**src/rtl/modbus_uart_pkg.sv**
```systemverilog
// Shared types and defaults for the Modbus RTU serial receive path.
package modbus_uart_pkg;
  localparam int unsigned DEF_BIT_CYCLES = 434;
  localparam int unsigned DEF_GAP_BITS   = 39;
  localparam int unsigned GAP_CNT_W      = 22;

  typedef enum logic [2:0] {
    IDLE,
    START,
    DATA,
    PARITY,
    STOP
  } rx_state_t;
endpackage

```
**src/rtl/modbus_gap_timer.sv**
```systemverilog
// Saturating idle counter; frame_end pulses once when LIMIT cycles of run elapse after a character.
// Registered pulse, LIMIT-1 cycles after the first run cycle; no backpressure.
module modbus_gap_timer
  import modbus_uart_pkg::*;
#(
  parameter int unsigned LIMIT = DEF_GAP_BITS * DEF_BIT_CYCLES
) (
  input  logic clk,
  input  logic rst_n,
  input  logic clear,
  input  logic run,
  input  logic char_seen,
  output logic frame_end
);
  localparam logic [GAP_CNT_W-1:0] LAST = GAP_CNT_W'(LIMIT - 1);
  localparam logic [GAP_CNT_W-1:0] PRE  = GAP_CNT_W'(LIMIT - 2);

  logic [GAP_CNT_W-1:0] cnt;

  // Holding at LAST is what prevents a second pulse on a long idle line.
  always_ff @(posedge clk or negedge rst_n) begin
    if (!rst_n) begin
      cnt       <= '0;
      frame_end <= 1'b0;
    end else begin
      frame_end <= 1'b0;
      if (clear) begin
        cnt <= '0;
      end else if (run && cnt != LAST) begin
        cnt <= cnt + 1'b1;
        if (cnt == PRE && char_seen) frame_end <= 1'b1;
      end
    end
  end
endmodule

```
**src/rtl/modbus_uart_rx.sv**
```systemverilog
// UART byte receiver (8 data, optional even parity, 1 stop) with RTU inter-frame gap detection.
// Strobes ~(9.5+PARITY_EN)*BIT_CYCLES+4 cycles after the start edge; no backpressure.
module modbus_uart_rx
  import modbus_uart_pkg::*;
#(
  parameter int unsigned BIT_CYCLES = DEF_BIT_CYCLES,
  parameter bit          PARITY_EN  = 1'b0,
  parameter int unsigned GAP_BITS   = DEF_GAP_BITS
) (
  input  logic       clk,
  input  logic       rst_n,
  input  logic       rx,
  output logic [7:0] dataout,
  output logic       Enable,
  output logic       frame_err,
  output logic       parity_err,
  output logic       frame_end
);
  localparam logic [15:0] HALF_M1 = 16'(BIT_CYCLES / 2 - 1);
  localparam logic [15:0] FULL_M1 = 16'(BIT_CYCLES - 1);

  rx_state_t   state;
  logic        rx_m, rx_s, rx_d;
  logic        fall;
  logic [15:0] bit_cnt;
  logic [2:0]  bit_idx;
  logic [7:0]  shreg;
  logic        par_bad;
  logic        char_seen;
  logic        gap_clear, gap_run;

  always_ff @(posedge clk or negedge rst_n) begin
    if (!rst_n) begin
      rx_m <= 1'b1;
      rx_s <= 1'b1;
      rx_d <= 1'b1;
    end else begin
      rx_m <= rx;
      rx_s <= rx_m;
      rx_d <= rx_s;
    end
  end

  assign fall = rx_d & ~rx_s;

  always_ff @(posedge clk or negedge rst_n) begin
    if (!rst_n) begin
      state      <= IDLE;
      bit_cnt    <= '0;
      bit_idx    <= '0;
      shreg      <= '0;
      par_bad    <= 1'b0;
      char_seen  <= 1'b0;
      dataout    <= 8'h00;
      Enable     <= 1'b0;
      frame_err  <= 1'b0;
      parity_err <= 1'b0;
    end else begin
      Enable     <= 1'b0;
      frame_err  <= 1'b0;
      parity_err <= 1'b0;
      if (frame_end) char_seen <= 1'b0;

      case (state)
        IDLE: begin
          if (fall) begin
            bit_cnt <= HALF_M1;
            state   <= START;
          end
        end
        START: begin
          if (bit_cnt != '0) begin
            bit_cnt <= bit_cnt - 1'b1;
          end else if (rx_s) begin
            state <= IDLE;
          end else begin
            bit_cnt <= FULL_M1;
            bit_idx <= '0;
            par_bad <= 1'b0;
            state   <= DATA;
          end
        end
        DATA: begin
          if (bit_cnt != '0) begin
            bit_cnt <= bit_cnt - 1'b1;
          end else begin
            shreg   <= {rx_s, shreg[7:1]};
            bit_cnt <= FULL_M1;
            bit_idx <= bit_idx + 3'd1;
            if (bit_idx == 3'd7) state <= PARITY_EN ? PARITY : STOP;
          end
        end
        PARITY: begin
          if (bit_cnt != '0) begin
            bit_cnt <= bit_cnt - 1'b1;
          end else begin
            par_bad <= rx_s ^ (^shreg);
            bit_cnt <= FULL_M1;
            state   <= STOP;
          end
        end
        STOP: begin
          // Return to IDLE at mid-stop so a back-to-back start edge is not missed.
          if (bit_cnt != '0) begin
            bit_cnt <= bit_cnt - 1'b1;
          end else begin
            char_seen <= 1'b1;
            state     <= IDLE;
            if (!rx_s) begin
              frame_err <= 1'b1;
            end else if (par_bad) begin
              parity_err <= 1'b1;
            end else begin
              dataout <= shreg;
              Enable  <= 1'b1;
            end
          end
        end
        default: state <= IDLE;
      endcase
    end
  end

  assign gap_clear = (state != IDLE) | fall;
  assign gap_run   = (state == IDLE) & rx_s;

  modbus_gap_timer #(
    .LIMIT (GAP_BITS * BIT_CYCLES)
  ) u_gap (
    .clk       (clk),
    .rst_n     (rst_n),
    .clear     (gap_clear),
    .run       (gap_run),
    .char_seen (char_seen),
    .frame_end (frame_end)
  );
endmodule

```
**config.mk**
```make
export PLATFORM = ihp-sg13g2
export DESIGN_NAME = modbus_uart_rx
export DESIGN_NICKNAME = d
export VERILOG_FILES = /design/src/rtl/modbus_uart_pkg.sv /design/src/rtl/modbus_gap_timer.sv /design/src/rtl/modbus_uart_rx.sv
export SDC_FILE = /design/constraint.sdc
export NUM_CORES = 1
export LEC_CHECK = 0
export BUFFER_PORTS_ARGS = -buffer_cell sg13g2_buf_2
export CAP_MARGIN = 20
export CORE_MARGIN = 20
export CORE_UTILIZATION = 40
export CTS_CLUSTER_SIZE = 6
export DETAILED_ROUTE_END_ITERATION = 10
export HOLD_SLACK_MARGIN = 0.12
export SLEW_MARGIN = 20
export SYNTH_ARGS = -nofsm -noshare
export SYNTH_HDL_FRONTEND = slang
export SYNTH_SLANG_ARGS = --single-unit
```
**constraint.sdc**
```tcl
create_clock -name clk -period 4.9 [get_ports clk]
set_clock_uncertainty 0.2 [all_clocks]
set_input_delay 0.245 -clock clk [delete_from_list [all_inputs] [get_ports clk]]
set_output_delay 0.245 -clock clk [all_outputs]
set_load 0.02 [all_outputs]
```
# After elaboration in Yosys (flattened, before gate mapping)
# Index checks and enable logic that the tools add are counted.
[word_totals]
ff_bits = 69
in_bits = 3
word_cells = 99
[classes]
n_mux = 41
n_eq_ne = 16
n_bitwise = 7
addsub = 3
reduce_logical = 17
[op_table]
columns = ["cell", "count"]
rows = [
  ["16-bit 2-to-1 mux", 5],
  ["16-bit one-hot mux with 4 select lines", 1],
  ["22-bit 2-to-1 mux", 2],
  ["3-bit 2-to-1 mux", 9],
  ["22-bit by 1-bit adder with 22-bit output (second input constant)", 1],
  ["22-bit by 15-bit == test with 1-bit output (second input constant)", 1],
  ["22-bit by 15-bit != test with 1-bit output (second input constant)", 1],
  ["1-bit 2-to-1 mux", 20],
  ["2-bit != test (second input constant)", 8],
  ["4-bit AND reduction", 4],
  ["16-bit nonzero test", 1],
  ["16-bit by 1-bit subtractor with 16-bit output (second input constant)", 1],
  ["3-bit one-hot mux with 5 select lines", 1],
  ["8-bit parity", 1],
  ["3-bit by 2-bit == test with 1-bit output (second input constant)", 2],
  ["3-bit == test (second input constant)", 2],
  ["3-bit one-hot mux with 2 select lines", 1],
  ["6-bit AND reduction", 1],
  ["2-bit nonzero test", 3],
  ["4-bit nonzero test", 1],
  ["3-bit by 1-bit adder with 3-bit output (second input constant)", 1],
  ["3-bit by 1-bit == test with 1-bit output (second input constant)", 1],
  ["3-bit logical NOT", 1],
  ["3-bit != test (second input constant)", 1],
  ["10 further kinds", 14],
]

# Depth between registers and ports, before layout
# Gate-level depths: netlist of the first run.
[depth]
word_depth = 5
ltp_mapped = 8

# By module
# Synthesis of the first run repeated with hierarchy kept, for this count alone.
[hier_totals]
cells_unflattened = 334
hier_area_um2 = 6159.7
[by_module_without_submodules]
columns = ["module", "cells_per_inst", "area_per_inst_um2", "instances"]
rows = [
  ["modbus_uart_rx", 211, 4000.6, 1],
  ["modbus_gap_timer", 123, 2159.1, 1],
]

# Least setup slack after synthesis of the first run
# OpenSTA, ideal clock, no wires.
[synth_timing]
path_type = "reg2reg"
start = "register bit_cnt[0]"
end = "register dataout[0]"
path_slack_ps = 3267
stages_incl_launch_ff = 7
arrival_time_ps = 1311
path_buffers = 0
setup_time_ps = 122
cell_sequence = "dfrbpq_1 -> nor4_1 -> nand2_2 -> nor2_1 -> nand2_2 -> nor3_2 -> mux2_1"
[synth_via]
elab_chain_len = 3
[synth_rtl]
columns = ["element", "line_no", "text"]
rows = [
  ["from (decl)", "modbus_uart_rx.sv:25", "logic [15:0] bit_cnt;"],
  ["from (signal assigned)", "modbus_uart_rx.sv:73", "bit_cnt <= bit_cnt - 1'b1;"],
  ["from (signal assigned)", "modbus_uart_rx.sv:85", "bit_cnt <= bit_cnt - 1'b1;"],
  ["from (signal assigned)", "modbus_uart_rx.sv:95", "bit_cnt <= bit_cnt - 1'b1;"],
  ["16-bit nonzero test", "modbus_uart_rx.sv:104", "if (bit_cnt != '0) begin"],
  ["1-bit inverter (no source line)", "n/a", ""],
  ["4-bit AND reduction (no source line)", "n/a", ""],
  ["to (signal assigned)", "modbus_uart_rx.sv:114", "dataout <= shreg;"],
  ["to (decl)", "modbus_uart_rx.sv:13", "output logic [7:0] dataout,"],
]
# No other way between the ends.
# A chain may end at the register's enable or synchronous reset.

# Worst setup path after layout of the first run
[layout_timing]
start = "register bit_cnt[0]"
end = "register dataout[4]"
# Same word-level chain as after synthesis.

==> results of run 1 <==
## cell usage after synthesis, drive strengths merged
library cell	n	area share [%]
a21o	9	1.9
a21oi	12	1.8
a221oi	1	0.24
a22oi	3	0.53
and2	3	0.45
and3	2	0.42
and4	3	0.71
buf	11	1.5
dfrbpq	69	55
inv	20	1.8
mux2	21	6.2
nand2	17	2.1
nand2b	7	1.0
nand3	13	1.9
nand3b	2	0.42
nand4	8	1.4
nor2	37	4.5
nor2b	7	1.0
nor3	18	2.8
nor4	11	2.1
o21ai	26	3.9
or2	3	0.45
or3	4	0.83
or4	4	0.95
xnor2	18	4.3
xor2	6	1.4
## metrics by stage
step           power [mW]  cell area [um^2]
5_1_grt              1.51              6950
6_report             1.45              6950
2_1_floorplan       0.986              6110
4_1_cts              1.45              6950
3_5_place_dp         1.03              6310
3_3_place_gp         1.03              6310
## placed cells by master, fill, tap and decap left out
master / netlist / layout
nand2_2: 2 / 2
nor2b_1: 7 / 7
a21o_1: 9 / 9
nand2_1: 15 / 15
and2_1: 3 / 3
nor3_1: 17 / 17
xnor2_1: 18 / 18
nor4_1: 10 / 10
nand3_1: 13 / 13
o21ai_1: 26 / 26
a21oi_1: 12 / 12
buf_4: 2 / 1
nor3_2: 1 / 1
buf_2: 0 / 14
buf_1: 9 / 22
or4_1: 4 / 4
a22oi_1: 3 / 3
or3_1: 4 / 4
xor2_1: 6 / 6
nor4_2: 1 / 1
nor2_2: 1 / 1
and4_1: 3 / 3
a221oi_1: 1 / 1
dfrbpq_1: 69 / 69
nand2b_1: 7 / 7
dlygate4sd3_1: 0 / 12
inv_1: 20 / 31
nor2_1: 36 / 36
nand4_1: 8 / 8
or2_1: 3 / 3
buf_8: 0 / 16
mux2_1: 21 / 21
and3_1: 2 / 2
nand3b_1: 2 / 2
## sequential cells by signal (all words and copies together), names as in the netlist
name,flops
shreg,8
rx_d,1
par_bad,1
bit_cnt,16
char_seen,1
dataout,8
bit_idx,3
state,3
rx_s,1
frame_err,1
Enable,1
parity_err,1
rx_m,1
u_gap.frame_end,1
u_gap.cnt,22
## critical path: stages, from the launching register on
cell and delay [ns]:
dfrbpq_1 0.22, nor4_1 0.31, nand2_2 0.21, nor2_1 0.20, nand2_2 0.14, nor3_2 0.29
mux2_1 0.23
## timing repair
item,4_1_cts,5_1_grt
setup buffers,0,0
hold endpoints to repair,21,0
hold buffers,12,0
setup endpoints to repair,0,0
## worst paths after layout
check,start,slack [ns],endpoint,cells past startpoint
worst max-delay path,bit_cnt[0]$_DFFE_PN0P_,2.98,dataout[4]$_DFFE_PN0P_,6
worst min-delay path,dataout[1]$_DFFE_PN0P_,0.12,dataout[1]$_DFFE_PN0P_,1
worst max register to register,bit_cnt[0]$_DFFE_PN0P_,2.98,dataout[4]$_DFFE_PN0P_,6
worst min register to register,dataout[1]$_DFFE_PN0P_,0.12,dataout[1]$_DFFE_PN0P_,1
max in group asynchronous,rst_n,3.30,bit_cnt[2]$_DFFE_PN0P_,6
min in group asynchronous,rst_n,0.26,u_gap.cnt[13]$_DFFE_PN0P_,2
## layer usage
metal	wire length (um)	up-vias
Metal5	5	-
Metal4	118	2
Metal3	4170	36
Metal2	5000	1137
Metal1	-	1344
## where the power goes
| part | internal (mW) | total (mW) | switching [mW] |
|---|---|---|---|
| sequential | 0.826 | 0.854 | 0.0283 |
| clock | 0.252 | 0.414 | 0.161 |
| combinational | 0.0713 | 0.180 | 0.108 |
| total | 1.15 | 1.45 | 0.297 |
## final cells by class
cell class              instances  area, um^2  share of cell area [%]
multi-input cells             235        2530                    36.4
inverters                      20         109                    1.57
clock inverters                11        59.9                   0.861
flip-flops and latches         69        3380                    48.6
repair buffers                 48         483                    6.94
clock buffers                  17         392                    5.64
## kinds of logic (layout without fill, tap and decap cells)
| family | count (synthesis) | count (layout) | synth area share [%] |
|---|---|---|---|
| and+or+nand+nor | 139 | 139 | 21.2 |
| DFF | 69 | 69 | 55.3 |
| AOI/OAI and AO/OA | 51 | 51 | 8.28 |
| buffers and inverters | 31 | 96 | 3.32 |
| xor gates and xnor gates | 24 | 24 | 5.70 |
| muxes | 21 | 21 | 6.23 |
==> metrics, run 1 <==
status finished, violations left; failing checks fanout limit; Max Freq 521 MHz; DIE AREA 0.0268 mm^2; Max-Slew Margin vs Limit 81.2%; share of layout cells above drive strength 1 9.00%; Reg clk slew, reported paths 0.03 ns; MaxCap Viol Count 0; filler instances 852; # IOs 15; worst min path class register to register; area delta synth->final 13.7%; final count of negative-setup-slack endpoints 0; Net Count, Synth 338; Place WS 2.98 ns; Initial DRC Count 130; fin crit share 39.2%; Metal3 global-route usage 8.37%; type of the worst setup path register to register; grt ovf 0; H-tree depth 4; Netlist cell types 31; DR pass1 iterations 4; Post-DRT Antenna Nets 0; crit-path max FO 8; post-synthesis cell count 335; Worst EP arrival 1.94 ns; IR Drop Worst-Case VDD 0.00230 V; Die Ht 164 um; TNS Setup 0 ns; Final Critical Period 1.92 ns; first-pass GRT wire length 15900 um; ant diodes 0; nets@finish 394; PwrDens 208 mW/mm^2; post-synthesis sequential area ratio 55.3%; die width 164 um; CTS root buffer buf_4; Slew Limit Fails 0; HPWL after DPL 6660 um; Metal2 layer usage reported by global route 12.6%; n_taps 0; synthesis-stage register bit count 69; WP data required 4.92 ns; Initial Util 42.3%; leakage 502 nW; worst skew pair latency 0.33 ns; Ys Warns 1; drt total wl 9290 um; RSZ-0062 raised after global routing no; GRT Metal4 Usage 0%; Core Area 0.0145 mm^2; dpl cells 360; post-layout instance count excluding filler cells 400; Startpoint Class register; final core occ 48.1%; Tightest Pin Transition 0.472 ns; busiest grt layer Metal2; Vias 2519; Hold WS 0.116 ns; Avg Inst Size Synth 18.2 um^2; routability cong. 0.455; initial antenna violation count 0; TritonCTS clock tree done; largest net degree at the start of global routing 17; mapped cell area 0.00611 mm^2; total track usage 5.13%; Max Root-Sink Buffers 2; number of max-fanout violations in the final report 1; row count 31; CTS Sinks 69; PortBufs 14; Critical Path End Type register; via count of the first global-routing pass 2620; Hold Fails Final Rpt 0; WL per Instance 23.2 um; vias per inst 6.30; PostCTS Resize Cnt 0; final worst slack 2.98 ns; DRC violations left 0; CTS Buf Count 17
(Power assumes the default switching activity.)
==> inputs of run 2 (changes only) <==
- ABC_AREA: unset -> 1
- clock period: 4.9 -> 1.9 ns (I/O delays scaled with it)
==> run 2 against run 1 <==
Compared with the run above:
- the flow finishes with violations (fanout limit, setup timing)
- first-iteration DRC count is 4.6% lower
- clock power grew to 2.7 times the previous value
- synthesized cell count is 26% higher
- sequential share of layout area is 6.2 points lower
- flip-flop and latch count stayed put
- sequential power grew to 2.7 times the previous value
- worst hold slack better by 0.0022 ns
==> metrics, run 2 <==
PortBufs 14 (unchanged); main combinational cell family by area after synthesis simple AND/OR/NAND/NOR gates; cell taking the most area after synthesis dfrbpq_1; worst skew pair latency 0.33 ns (about the same); top post-synthesis cells by area dfrbpq_1 (53%), nand2_1 (12%), inv_1 (4.7%), nor2_1 (3.9%), xnor2_1 (3.7%); fin crit share 103% (+63 points); Netlist cell types 25 (-19%); sw power 1.15 mW (+290%); HPWL after DPL 7630 um (+15%); Metal3 routed WL 4620 um (+11%); leakage 496 nW (-1.1%); Slowest-stage cell, CP dfrbpq_2; post-synthesis cell count 423 (+26%); share of layout cells above drive strength 1 17.0% (+8.0 points); critical-path cell list nor2_2 > nand3_1 > nor3_2 > nand3_1 > nor3_2 > nand3_1 > nor3_2 > nand3_1 > buf_4 > nor2_2 > nand3_1 > buf_4 > nand2_2 > nand2_1; Die Ht 166 um (+1.5%); first-pass GRT wire length 17900 um (+12%); WL per Instance 20.0 um (-14%); via count of the first global-routing pass 3184 (+22%); Net Count, Synth 426 (+26%); status finished, violations left; H-tree depth 4 (unchanged); Initial Util 41.8% (-0.50 points); number of max-fanout violations in the final report 1 (unchanged); Ys Warns 1 (unchanged); mapped cell area 0.00636 mm^2 (+4.0%); CTS root buffer buf_4; Avg Inst Size Synth 15.0 um^2 (-18%); die width 166 um (+1.5%); Hold WS 0.118 ns (+0.00219 ns); ant diodes 0 (unchanged); Core Area 0.0152 mm^2 (+5.2%); n_taps 0 (unchanged); Metal3 global-route usage 8.81% (+0.45 points); PwrDens 565 mW/mm^2 (+170%); area share of the largest cell type after synthesis 53.2% (-2.1 points); worst min path class register to register; Reg2Reg Setup Slack -0.05 ns (-3.03 ns); drt total wl 11000 um (+18%); Tightest Pin Transition 0.334 ns (-0.138 ns); crit-path max FO 8 (unchanged); Comb pwr share 24.3% (+12 points); TNS Setup -0.403 ns (-0.403 ns); CP peak stage delay 0.19 ns (-0.12 ns); MaxCap Viol Count 0 (unchanged); Clk network pwr share 24.4% (-4.2 points); Slew Limit Fails 0 (unchanged); most common cell after layout, fill and taps aside nand2_1; vias per inst 5.61 (-11%); # IOs 15 (unchanged); Final Critical Period 1.95 ns (+0.0307 ns); Post-synth top flop dfrbpq_1; simple-gate portion of the synthesized area 29.6% (+8.4 points); area delta synth->final 25.5%; Hold Fails Final Rpt 0 (unchanged); synthesis-stage register bit count 69 (unchanged); final worst slack -0.0504 ns (-3.03 ns); TritonCTS clock tree done; CTS Sinks 69 (unchanged); Compound-Gate Fraction of Synth Area 6.91% (-1.4 points); busiest grt layer Metal2; Vias 3070 (+22%); GRT Metal4 Usage 0.0162% (+0.016 points); mux cell area share after synthesis 0.285% (-5.9 points); top-count cell post-synth nand2_1; Pwr Total 4.51 mW (+210%); Reg clk slew, reported paths 0.03 ns (about the same); most frequent CP cell nand3_1; Worst EP arrival 1.95 ns (about the same); Post-DRT Antenna Nets 0 (unchanged); DRC violations left 0 (unchanged); most frequent cells in the layout nand2_1 (76), dfrbpq_1 (67), inv_1 (65); Max Root-Sink Buffers 2 (unchanged); Max-Slew Margin vs Limit 86.7% (+5.5 points); row count 32 (+3.2%); Flop pwr share 51.3% (-7.7 points); Metal2 Wirelength 6130 um (+23%); Largest regs u_gap.cnt x22, bit_cnt x16; DIE AREA 0.0276 mm^2 (+3.0%); Metal4 routed WL 180 um (+53%); nets@finish 537 (+36%); Startpoint Class register; routability cong. 0.477 (+4.9%); IR Drop Worst-Case VDD 0.0118 V (+410%); type of the worst setup path register to register; Metal2 layer usage reported by global route 13.2% (+0.60 points); initial antenna violation count 0 (unchanged); post-synthesis sequential area ratio 53.2% (-2.1 points); CTS Buf Count 17 (unchanged); grt ovf 0 (unchanged); most frequent cells after synthesis nand2_1 (104), dfrbpq_1 (69), inv_1 (55), nor2_1 (34), nand3_1 (25); WP data required 1.90 ns (-3.02 ns); max reg flops 22 (unchanged); failing checks fanout limit, setup timing; XOR/XNOR Fraction of Synth Area 3.88% (-1.8 points); Sw Ratio 25.5% (+4.9 points); DR pass1 iterations 4 (unchanged); Max Freq 513 MHz (-1.6%); final count of negative-setup-slack endpoints 26 (+26); Critical Path End Type register; RSZ-0062 raised after global routing yes; Initial DRC Count 124 (-4.6%); total track usage 5.39% (+0.26 points); largest net degree at the start of global routing 17 (unchanged); P_int 3.36 mW (+190%); Largest Register u_gap.cnt
[run 2: cell types whose count changed in the layout (fill, tap and decap cells not counted), sizes merged, moves of 8 or more]
| cell | delta |
|---|---|
| nand2 | +91 |
| nand3 | +12 |
| mux2 | -20 |
| a21oi | +9 |
| dlygate4sd3 | +10 |
| inv | +35 |
| nand4 | +8 |
| a21o | -9 |
| buf | +47 |
[run 2: cell families (layout without fill, tap and decap cells)]
logic type             count (synthesis)  count (layout)
XOR/XNOR                              17              17
AND/OR/NAND/NOR                      226             226
multiplexers                           1               1
flip-flops                            69              69
buffers and inverters                 64             188
AO/OA/AOI/OAI                         46              46
[run 2: power by group through the flow]
| stage | Sequential (mW) | Combinational, mW | Clock [mW] |
|---|---|---|---|
| 5_1_grt | 2.33 | 1.23 | 1.17 |
| 4_1_cts | 2.31 | 0.986 | 1.12 |
| 3_3_place_gp | 2.33 | 0.893 | 0 |
| 6_report | 2.32 | 1.10 | 1.10 |
| 2_1_floorplan | 2.32 | 0.615 | 0 |
| 3_5_place_dp | 2.34 | 0.907 | 0 |
[run 2: per-layer routing]
metal   part of all wire (%)  vias to the layer above
Metal3                    42                       42
Metal2                    56                     1354
Metal4                   1.6                        5
Metal1                     -                     1669
Metal5                  0.31                        -
[run 2: layout make-up]
cell class                 count  area (um^2)
multi-input combinational    290         2730
clock inverter                11         59.9
timing repair buffer         101         1080
clock buffer                  21          421
fill                         863         7230
sequential                    69         3380
inverter                      55          301
[run 2: repair_timing]
action                                  in CTS  in global routing
setup buffers                                3                 14
endpoints found under the hold margin       43                  0
endpoints found under the setup margin      25                 44
resized for setup                            6                 35
pin swaps                                    2                 11
hold buffers                                22                  0
[run 2: final timing paths]
| check | cells past startpoint | to | from |
|---|---|---|---|
| worst max-delay path | 14 | dataout[1]$_DFFE_PN0P_ | bit_cnt[1]$_DFFE_PN0P_ |
| worst min-delay path | 2 | bit_cnt[10]$_DFFE_PN0P_ | bit_cnt[10]$_DFFE_PN0P_ |
| worst max register to register | 14 | dataout[1]$_DFFE_PN0P_ | bit_cnt[1]$_DFFE_PN0P_ |
| worst min register to register | 2 | bit_cnt[10]$_DFFE_PN0P_ | bit_cnt[10]$_DFFE_PN0P_ |
| max in group asynchronous | 4 | bit_cnt[3]$_DFFE_PN0P_ | rst_n |
| min in group asynchronous | 2 | shreg[4]$_DFFE_PN0P_ | rst_n |
[run 2: through the flow]
stage | utilization, % | cell area (um^2) | setup slack [ns] | instances
2_1_floorplan | - | 6390 | -0.0693 | 423
6_report | 52.5 | 7980 | -0.0504 | 547
3_3_place_gp | 44.9 | 6840 | -0.00759 | 477
4_1_cts | 50.8 | 7730 | 0.00820 | 534
3_5_place_dp | 44.9 | 6840 | -0.0614 | 477
5_1_grt | 52.5 | 7980 | -0.198 | 547
[run 2: worst max-delay path: cells and delay by family (launching register included)]
kind,cells,cell delay [ns]
DFF,1,0.19
buffers and inverters,2,0.23
and+or+nand+nor,12,1.19
